$ cat config.mk
export PLATFORM = asap7
export DESIGN_NAME = control_sequencer
export DESIGN_NICKNAME = d
export VERILOG_FILES = /design/src/rtl/control_sequencer.sv
export SDC_FILE = /design/constraint.sdc
export NUM_CORES = 1
export LEC_CHECK = 0
export BUFFER_PORTS_ARGS = -buffer_cell BUFx2_ASAP7_75t_R
export CAP_MARGIN = 20
export CORE_MARGIN = 1.5
export CORE_UTILIZATION = 42
export CORNER = TC
export DETAILED_ROUTE_END_ITERATION = 10
export PLACE_DENSITY = 0.8
export SLEW_MARGIN = 0
export SYNTH_ARGS = -nofsm -noshare
export SYNTH_HDL_FRONTEND = slang
export SYNTH_SLANG_ARGS = --single-unit
export TNS_END_PERCENT = 10
$ cat constraint.sdc
# times in ps, capacitances in fF
create_clock -name CLK -period 260 [get_ports CLK]
set_clock_uncertainty 15 [all_clocks]
set_input_delay 0 -clock CLK [delete_from_list [all_inputs] [get_ports CLK]]
set_output_delay 0 -clock CLK [all_outputs]
set_load 1 [all_outputs]
$ cat src/rtl/control_sequencer.sv
// control_sequencer: hardwired Moore control unit driving every ALUSystem select/enable.
// Optional CU_SINGLE_STEP_EN adds a STEP input and a WAIT_STEP state between instructions.
module control_sequencer #(
    parameter int MEM_WAIT     = 0,
    parameter bit CLEAR_RF_RST = 1'b1
) (
    input  logic        CLK,
    input  logic        RESET_N,
`ifdef CU_SINGLE_STEP_EN
    input  logic        STEP,
`endif
    input  logic [15:0] IR_Out,
    input  logic [3:0]  ALU_Flag,
    output logic [1:0]  RF_OutASel,
    output logic [1:0]  RF_OutBSel,
    output logic [1:0]  RF_FunSel,
    output logic [3:0]  RF_RegSel,
    output logic [3:0]  ALU_FunSel,
    output logic [1:0]  ARF_OutCSel,
    output logic [1:0]  ARF_OutDSel,
    output logic [1:0]  ARF_FunSel,
    output logic [2:0]  ARF_RegSel,
    output logic        IR_LH,
    output logic        IR_Enable,
    output logic [1:0]  IR_Funsel,
    output logic        Mem_WR,
    output logic        Mem_CS,
    output logic [1:0]  MuxASel,
    output logic [1:0]  MuxBSel,
    output logic        MuxCSel,
    output logic        INSTR_DONE,
    output logic        HALTED
);

    localparam int WW = (MEM_WAIT > 0) ? $clog2(MEM_WAIT + 1) : 1;
    localparam logic [WW-1:0] WAIT_MAX = WW'(MEM_WAIT);

    typedef enum logic [2:0] {
        S_INIT,
        S_FETCH_L,
        S_FETCH_H,
        S_EXEC0,
        S_EXEC1,
`ifdef CU_SINGLE_STEP_EN
        S_WAIT_STEP,
`endif
        S_HALT
    } state_t;

    state_t        r_state;
    state_t        w_next;
    state_t        w_after;
    logic [WW-1:0] r_wait;
    logic          r_z;

    logic [3:0] w_opc;
    logic [1:0] w_rd;
    logic [1:0] w_rs1;
    logic [1:0] w_rs2;
    logic [3:0] w_rd_en;
    logic [3:0] w_alu_fun;
    logic       w_mem;
    logic       w_last;
    logic       w_mem_op;
    logic       w_alu_op;
    logic       w_unused;

    assign w_opc    = IR_Out[15:12];
    assign w_rd     = IR_Out[11:10];
    assign w_rs1    = IR_Out[9:8];
    assign w_rs2    = IR_Out[7:6];
    assign w_rd_en  = ~(4'b1000 >> w_rd);
    assign w_mem    = (r_state == S_FETCH_L) || (r_state == S_FETCH_H) ||
                      (r_state == S_EXEC1);
    assign w_last   = (r_wait == WAIT_MAX);
    assign w_mem_op = (w_opc == 4'h0) || (w_opc == 4'h1);
    assign w_alu_op = (w_opc >= 4'h4) && (w_opc <= 4'hB);
    assign w_unused = ^{IR_Out[5:0], ALU_Flag[2:0]};

`ifdef CU_SINGLE_STEP_EN
    assign w_after = S_WAIT_STEP;
`else
    assign w_after = S_FETCH_L;
`endif

    always_ff @(posedge CLK or negedge RESET_N) begin
        if (!RESET_N) begin
            r_state <= S_INIT;
            r_wait  <= '0;
            r_z     <= 1'b0;
        end else begin
            r_state <= w_next;
            if (w_mem && !w_last) r_wait <= r_wait + 1'b1;
            else                  r_wait <= '0;
            if (r_state == S_EXEC0 && w_alu_op) r_z <= ALU_Flag[3];
        end
    end

    always_comb begin
        w_next = r_state;
        unique case (r_state)
            S_INIT:    w_next = S_FETCH_L;
            S_FETCH_L: if (w_last) w_next = S_FETCH_H;
            S_FETCH_H: if (w_last) w_next = S_EXEC0;
            S_EXEC0: begin
                unique case (1'b1)
                    w_mem_op:         w_next = S_EXEC1;
                    (w_opc == 4'hF):  w_next = S_HALT;
                    default:          w_next = w_after;
                endcase
            end
            S_EXEC1:   if (w_last) w_next = w_after;
`ifdef CU_SINGLE_STEP_EN
            S_WAIT_STEP: if (STEP) w_next = S_FETCH_L;
`endif
            default:   w_next = r_state;
        endcase
    end

    always_comb begin
        w_alu_fun = 4'b0000;
        case (w_opc)
            4'h4:    w_alu_fun = 4'b0100;
            4'h5:    w_alu_fun = 4'b0110;
            4'h6:    w_alu_fun = 4'b0111;
            4'h7:    w_alu_fun = 4'b1000;
            4'h8:    w_alu_fun = 4'b1001;
            4'h9:    w_alu_fun = 4'b0010;
            4'hA:    w_alu_fun = 4'b1010;
            4'hB:    w_alu_fun = 4'b1011;
            default: w_alu_fun = 4'b0000;
        endcase
    end

    // Idle set first; reset low keeps it regardless of state.
    always_comb begin
        RF_OutASel  = 2'b00;
        RF_OutBSel  = 2'b00;
        RF_FunSel   = 2'b00;
        RF_RegSel   = 4'b1111;
        ALU_FunSel  = 4'b0000;
        ARF_OutCSel = 2'b00;
        ARF_OutDSel = 2'b00;
        ARF_FunSel  = 2'b00;
        ARF_RegSel  = 3'b111;
        IR_LH       = 1'b0;
        IR_Enable   = 1'b0;
        IR_Funsel   = 2'b00;
        Mem_WR      = 1'b0;
        Mem_CS      = 1'b1;
        MuxASel     = 2'b00;
        MuxBSel     = 2'b00;
        MuxCSel     = 1'b0;
        INSTR_DONE  = 1'b0;
        HALTED      = 1'b0;
        if (RESET_N) begin
            unique case (r_state)
                S_INIT: begin
                    ARF_FunSel = 2'b11;
                    ARF_RegSel = 3'b000;
                    if (CLEAR_RF_RST) begin
                        RF_FunSel = 2'b11;
                        RF_RegSel = 4'b0000;
                    end
                end
                S_FETCH_L, S_FETCH_H: begin
                    Mem_CS = 1'b0;
                    IR_LH  = (r_state == S_FETCH_H);
                    if (w_last) begin
                        IR_Enable  = 1'b1;
                        IR_Funsel  = 2'b10;
                        ARF_FunSel = 2'b01;
                        ARF_RegSel = 3'b011;
                    end
                end
                S_EXEC0: begin
                    INSTR_DONE = !w_mem_op;
                    unique case (1'b1)
                        w_mem_op: begin
                            MuxBSel    = 2'b01;
                            ARF_FunSel = 2'b10;
                            ARF_RegSel = 3'b101;
                        end
                        (w_opc == 4'h2): begin
                            MuxASel   = 2'b00;
                            RF_FunSel = 2'b10;
                            RF_RegSel = w_rd_en;
                        end
                        (w_opc == 4'h3): begin
                            RF_OutASel = w_rs1;
                            MuxCSel    = 1'b1;
                            MuxASel    = 2'b11;
                            RF_FunSel  = 2'b10;
                            RF_RegSel  = w_rd_en;
                        end
                        w_alu_op: begin
                            RF_OutASel = w_rs1;
                            RF_OutBSel = w_rs2;
                            ALU_FunSel = w_alu_fun;
                            MuxASel    = 2'b11;
                            RF_FunSel  = 2'b10;
                            RF_RegSel  = w_rd_en;
                        end
                        (w_opc == 4'hC) || (w_opc == 4'hD): begin
                            RF_FunSel = (w_opc == 4'hC) ? 2'b01 : 2'b00;
                            RF_RegSel = w_rd_en;
                        end
                        (w_opc == 4'hE): begin
                            if (r_z) begin
                                MuxBSel    = 2'b01;
                                ARF_FunSel = 2'b10;
                                ARF_RegSel = 3'b011;
                            end
                        end
                        default: ;
                    endcase
                end
                S_EXEC1: begin
                    ARF_OutDSel = 2'b10;
                    Mem_CS      = 1'b0;
                    INSTR_DONE  = w_last;
                    if (w_opc == 4'h0) begin
                        MuxASel   = 2'b01;
                        RF_FunSel = 2'b10;
                        RF_RegSel = w_rd_en;
                    end else begin
                        RF_OutASel = w_rd;
                        MuxCSel    = 1'b1;
                        Mem_WR     = w_last;
                    end
                end
                S_HALT: HALTED = 1'b1;
                default: ;
            endcase
        end
    end

endmodule

# After elaboration in Yosys (flattened, before gate mapping)
# Memories as Yosys holds them, arrays and structs flattened.
# Cells that the tools add are included.
# totals
output_inout_bits,36
word_cells,108
ff_bits,5
memories,1
rom_bits,64
# memory_table
name,depth,word_bits,rd,rd_ports_with_merged_regs,write_ports,line_no,source
(no name shown),16,4,1,0,0,122,case (w_opc)
# op_classes
n_shift,1
eq_ne,15
order_cmp,2
addsub,1
reduce_logical,17
bitwise_logic,2
mux,66
# ops
operator,n
$mux 2,17
$mux 4,6
$mux 1,23
$mux 3,6
$eq 4x4->1 const B,4
$pmux 2 s2,4
$pmux 3 s5,1
$pmux 2 s3,2
$pmux 3 s2,2
$pmux 4 s3,1
$pmux 3 s3,1
$eq 4x2->1 const B,2
$eq 3x2->1 const B,2
$eq 3x3->1 const B,2
$ne 2x2->1 const B,3
$pmux 1 s2,3
$reduce_or 3->1,2
$reduce_bool 5->1,1
$eq 4x1->1 const B,1
$ge 4x3->1 const B,1
$le 4x4->1 const B,1
$logic_not 4->1,1
$logic_or 1x1->1,4
$not 4->4,1
other kinds (10),13

# Longest topological paths before layout
# logic_depth
word_depth,6
depth_mapped,6

# Least setup slack after synthesis
# No wires, ideal clock.
# synth_path
path_kind,reg2out
start,register r_state[1]
end,output RF_RegSel[0]
arrival_ps,203.3
slack_ps,41.7
path_stages_with_launch,6
cell_sequence,DFFASRHQNx1 > BUFx3 > NOR2x1 > AND2x2 > AO221x1 > AO21x2
# synth_via
elab_chain_len,3
word_cells_on_any_way,5
classes_between,eq/ne (2); mux (2); reduce/logical (1)
# synth_rtl
element,line_no,source
start: declaration,50,state_t r_state;
start signal: assignment,92,r_state <= w_next;
$eq 3x3->1 (tied with other cells),157,unique case (r_state)
$pmux 4 s3 *,157,
$mux 4 *,156,if (RESET_N) begin
end: declaration,17,"output logic [3:0] RF_RegSel,"
# Every way passes the cells marked *; elsewhere a longest branch is shown, timed or not.

# Final worst setup path
# layout_path
start,register r_state[0]
end,output RF_RegSel[3]
# Same word-level chain as after synthesis.

==> results list <==
- The flow ran to the end, but the final reports show violations.
- The final reports fail on setup timing.
- For this design, the slowest cell found on the critical path is DFFASRHQNx1.
- Fraction of post-synthesis cell area in the top cell type by area: 14.6%
- Entering global routing, the biggest net connects 12 pins.
- For this run, asynchronously set or reset flops after synthesis account for 100%.
- Cell area after layout: 15.5 um2
- TritonCTS built the clock tree.
* Arrival time of data at the critical path endpoint: 250 ps
- Detailed placement finished with a half-perimeter wire length of 252 um.
- Share of post-route cells with drive strength above 1: 53.8%
* Number of CTS-inserted buffers: 3
* Leakage power summed over all cells: 13.9 nW
- Total power divided by cell area: 19900 nW/um2
- Slew at the pin with the worst max-slew slack: 53.8 ps
- After synthesis the cells add up to 10.4 um2.
* I/O pin cnt: 58
* Wire length on M3: 139 um
- Peak per-stage delay on the critical path: 73 ps
* Beginning of the critical path: r_state[0]
- For this run, the leading register cell type out of synthesis is DFFASRHQNx1.
- Across every metal layer, demand over resource in global routing totals 6.02%.
- Fraction of the yosys area taken by sequential cells: 14.6%
- Setup violations remaining at the end of the flow were counted as 6.
- Critical-path cell list: AND2x4 -> AND3x1 -> AO221x1 -> AO21x2 -> BUFx3
* Total of warnings raised by yosys: 1
* Commonest non-fill, non-tap cells in the layout: 47 x BUFx2, 13 x BUFx3, 10 x NAND2x1, 10 x INVx1, 8 x AO21x1
- Total count of max-transition violations in the final report: 0
- The tightest min-delay check is of the primary input to asynchronous set/reset pin type.
* Initial drt markers: 45
- In this run the clock root is driven by a BUFx2.
- Critical path launch point type: register
- Top fanout value on the critical path: 8
- The first TritonRoute pass finished after 2 iterations.
- Cell row count: 17
- Routed length per placed instance: 1.60 um
- Final-stage net count: 182
* Leading cell type in the layout, fill and taps excluded: BUFx2
- Vias in the first global route: 1042
* Largest delay contributor family on the critical path: flip-flops
- The die covers 63.6 um2.
* Final wirelength: 308 um
- Kind of end point of the critical path: primary output
- Clock latency on the worst-skew pair: 35 ps
- Post-synthesis instance total: 105
- In this run the critical register-to-register path is launched from r_state[1].
- CTS clk-pin slew, worst paths: 10 ps
- Setup repair after global routing missed its margin: true
- Summed over all nets, wire length on M4 after detailed routing comes to 41 um.
- The total area inside the core boundary comes to 22.6 um2.
- Excluding fillers, the count of instances in the completed layout stands at 192.
- Final core area utilization: 68.6%
- CTS saw 4 sinks.
* Global placer's final weighted congestion: 0.493
- Smallest setup slack after layout: -5.20 ps
- Post-layout minimum cycle time: 265 ps
- Compared with the post-synthesis result, the final layout area differs by 48.7%.
* Worst-case hold slack: 4.94 ps
- After synthesis, the netlist uses 26 different library cells.
* MaxCap Viol Count: 0
- Headroom to the max-slew limit came out at 83.2%.
- Instance area after placement: 14.0 um2
* Synth top area cells: DFFASRHQNx1 15%, NAND2x1 8.4%, AND2x2 6.7%
- Dividing the synthesized area by the synthesized cell count gives 0.0991 um2.
* Max VDD drop: 0.00755 V
- Number of cells in the design after placement: 179
- Wire length of the first global-routing pass: 489 um
* Worst setup timing slack at the placement stage: 13.4 ps
* Buf/Inv on CP: 1
- Library cell with the largest summed area after synthesis: DFFASRHQNx1
* Power consumption: 0.308 mW
* Number of antenna cells inserted: 0
- Highest Clock Rate: 3770 MHz
* Number of vias in the routed layout: 1128
* Port-buffer cells: 43
- Share of the clock period used by the worst path: 102%
* #FFs+latches synth: 4
- Maximum buffer depth of the clock tree: 2
* Effective utilization at floorplan: 46.2%
* Depth of the CTS H-tree: 1
* Residual antenna-violating net count after detailed routing: 0
* Vert. Die Dim: 7.98 um
- The die is 7.98 um wide.
* GRT overflow: 0
* Total routed wire length on the M2 layer: 112 um
- The number of endpoints with negative hold slack in the final report came to 0.
- DRC violation count after routing: 0
- Post-Route Setup TNS: -21.5 ps
- Dividing the detail-routed via count by the number of cells gives 5.88.
* Worst setup path category: register to primary output
* Required time reported for the critical path endpoint: 245 ps
cell families after synthesis:
group | Yosys count | share of synthesized area (%)
and+or+nand+nor | 48 | 41.6
buffers and inverters | 25 | 15.7
AOI/OAI and AO/OA | 24 | 24.2
DFF | 4 | 14.6
xor gates and xnor gates | 2 | 3.08
other | 2 | 0.840
path summary, 6_finish.rpt:
check	to	slack (ps)	cells after the start
max	RF_RegSel[3]	-5	5
min	r_state[1]	5	4
max reg2reg	r_state[0]	34	5
min reg2reg	r_z	61	2
max in group asynchronous	r_state[2]	204	4
min in group CLK	r_state[2]	5	4
power breakdown:
part / internal [mW] / leakage [nW] / switching (mW)
clock: 0.0116 / 0.205 / 0.00773
combinational: 0.134 / 13.0 / 0.110
sequential: 0.0323 / 0.703 / 0.0125
total: 0.178 / 13.9 / 0.131
area by class of cell:
| class | count | area, um2 |
|---|---|---|
| Multi-Input combinational cell | 74 | 7.52 |
| Fill cell | 135 | 7.07 |
| Timing Repair Buffer | 57 | 4.34 |
| Sequential cell | 4 | 1.52 |
| Tap cell | 34 | 0.991 |
| Inverter | 11 | 0.496 |
| Tie cell | 9 | 0.394 |
| Clock buffer | 3 | 0.219 |
Yosys cell counts, types with 2 or more instances:
cell type	instances
INVx1	11
NAND2x1	10
BUFx2	9
AND2x2	8
AND3x1	8
AO21x1	8
NOR2x1	7
AND4x1	5
OR3x1	5
AO21x2	4
AO32x1	4
BUFx3	4
DFFASRHQNx1	4
OA21x2	3
OR2x2	2
OR4x1	2
XOR2x2	2
what timing repair did:
item / CTS / global route
setup buffers: 4 / 1
endpoints found under the hold margin: 6 / 0
gates resized for setup: 11 / 1
endpoints found under the setup margin: 10 / 8
hold buffers: 6 / 0
pin swaps: 2 / 3
flip-flops by register name, indices dropped and copies added, names as in the netlist:
signal and cells:
r_state 3, r_z 1
worst min-delay path, cell delays in order:
cell,delay [ps]
BUFx2,13
BUFx2,16
BUFx2,25
BUFx2,28
metal layers:
layer / global-route usage, % / part of all wire (%)
M7: 0 / 0
M6: 0 / 0
M5: 2.27 / 4.9
M4: 2.71 / 13
M3: 11.4 / 45
M2: 13.1 / 36
No activity file was read; power rests on OpenSTA's default activity.
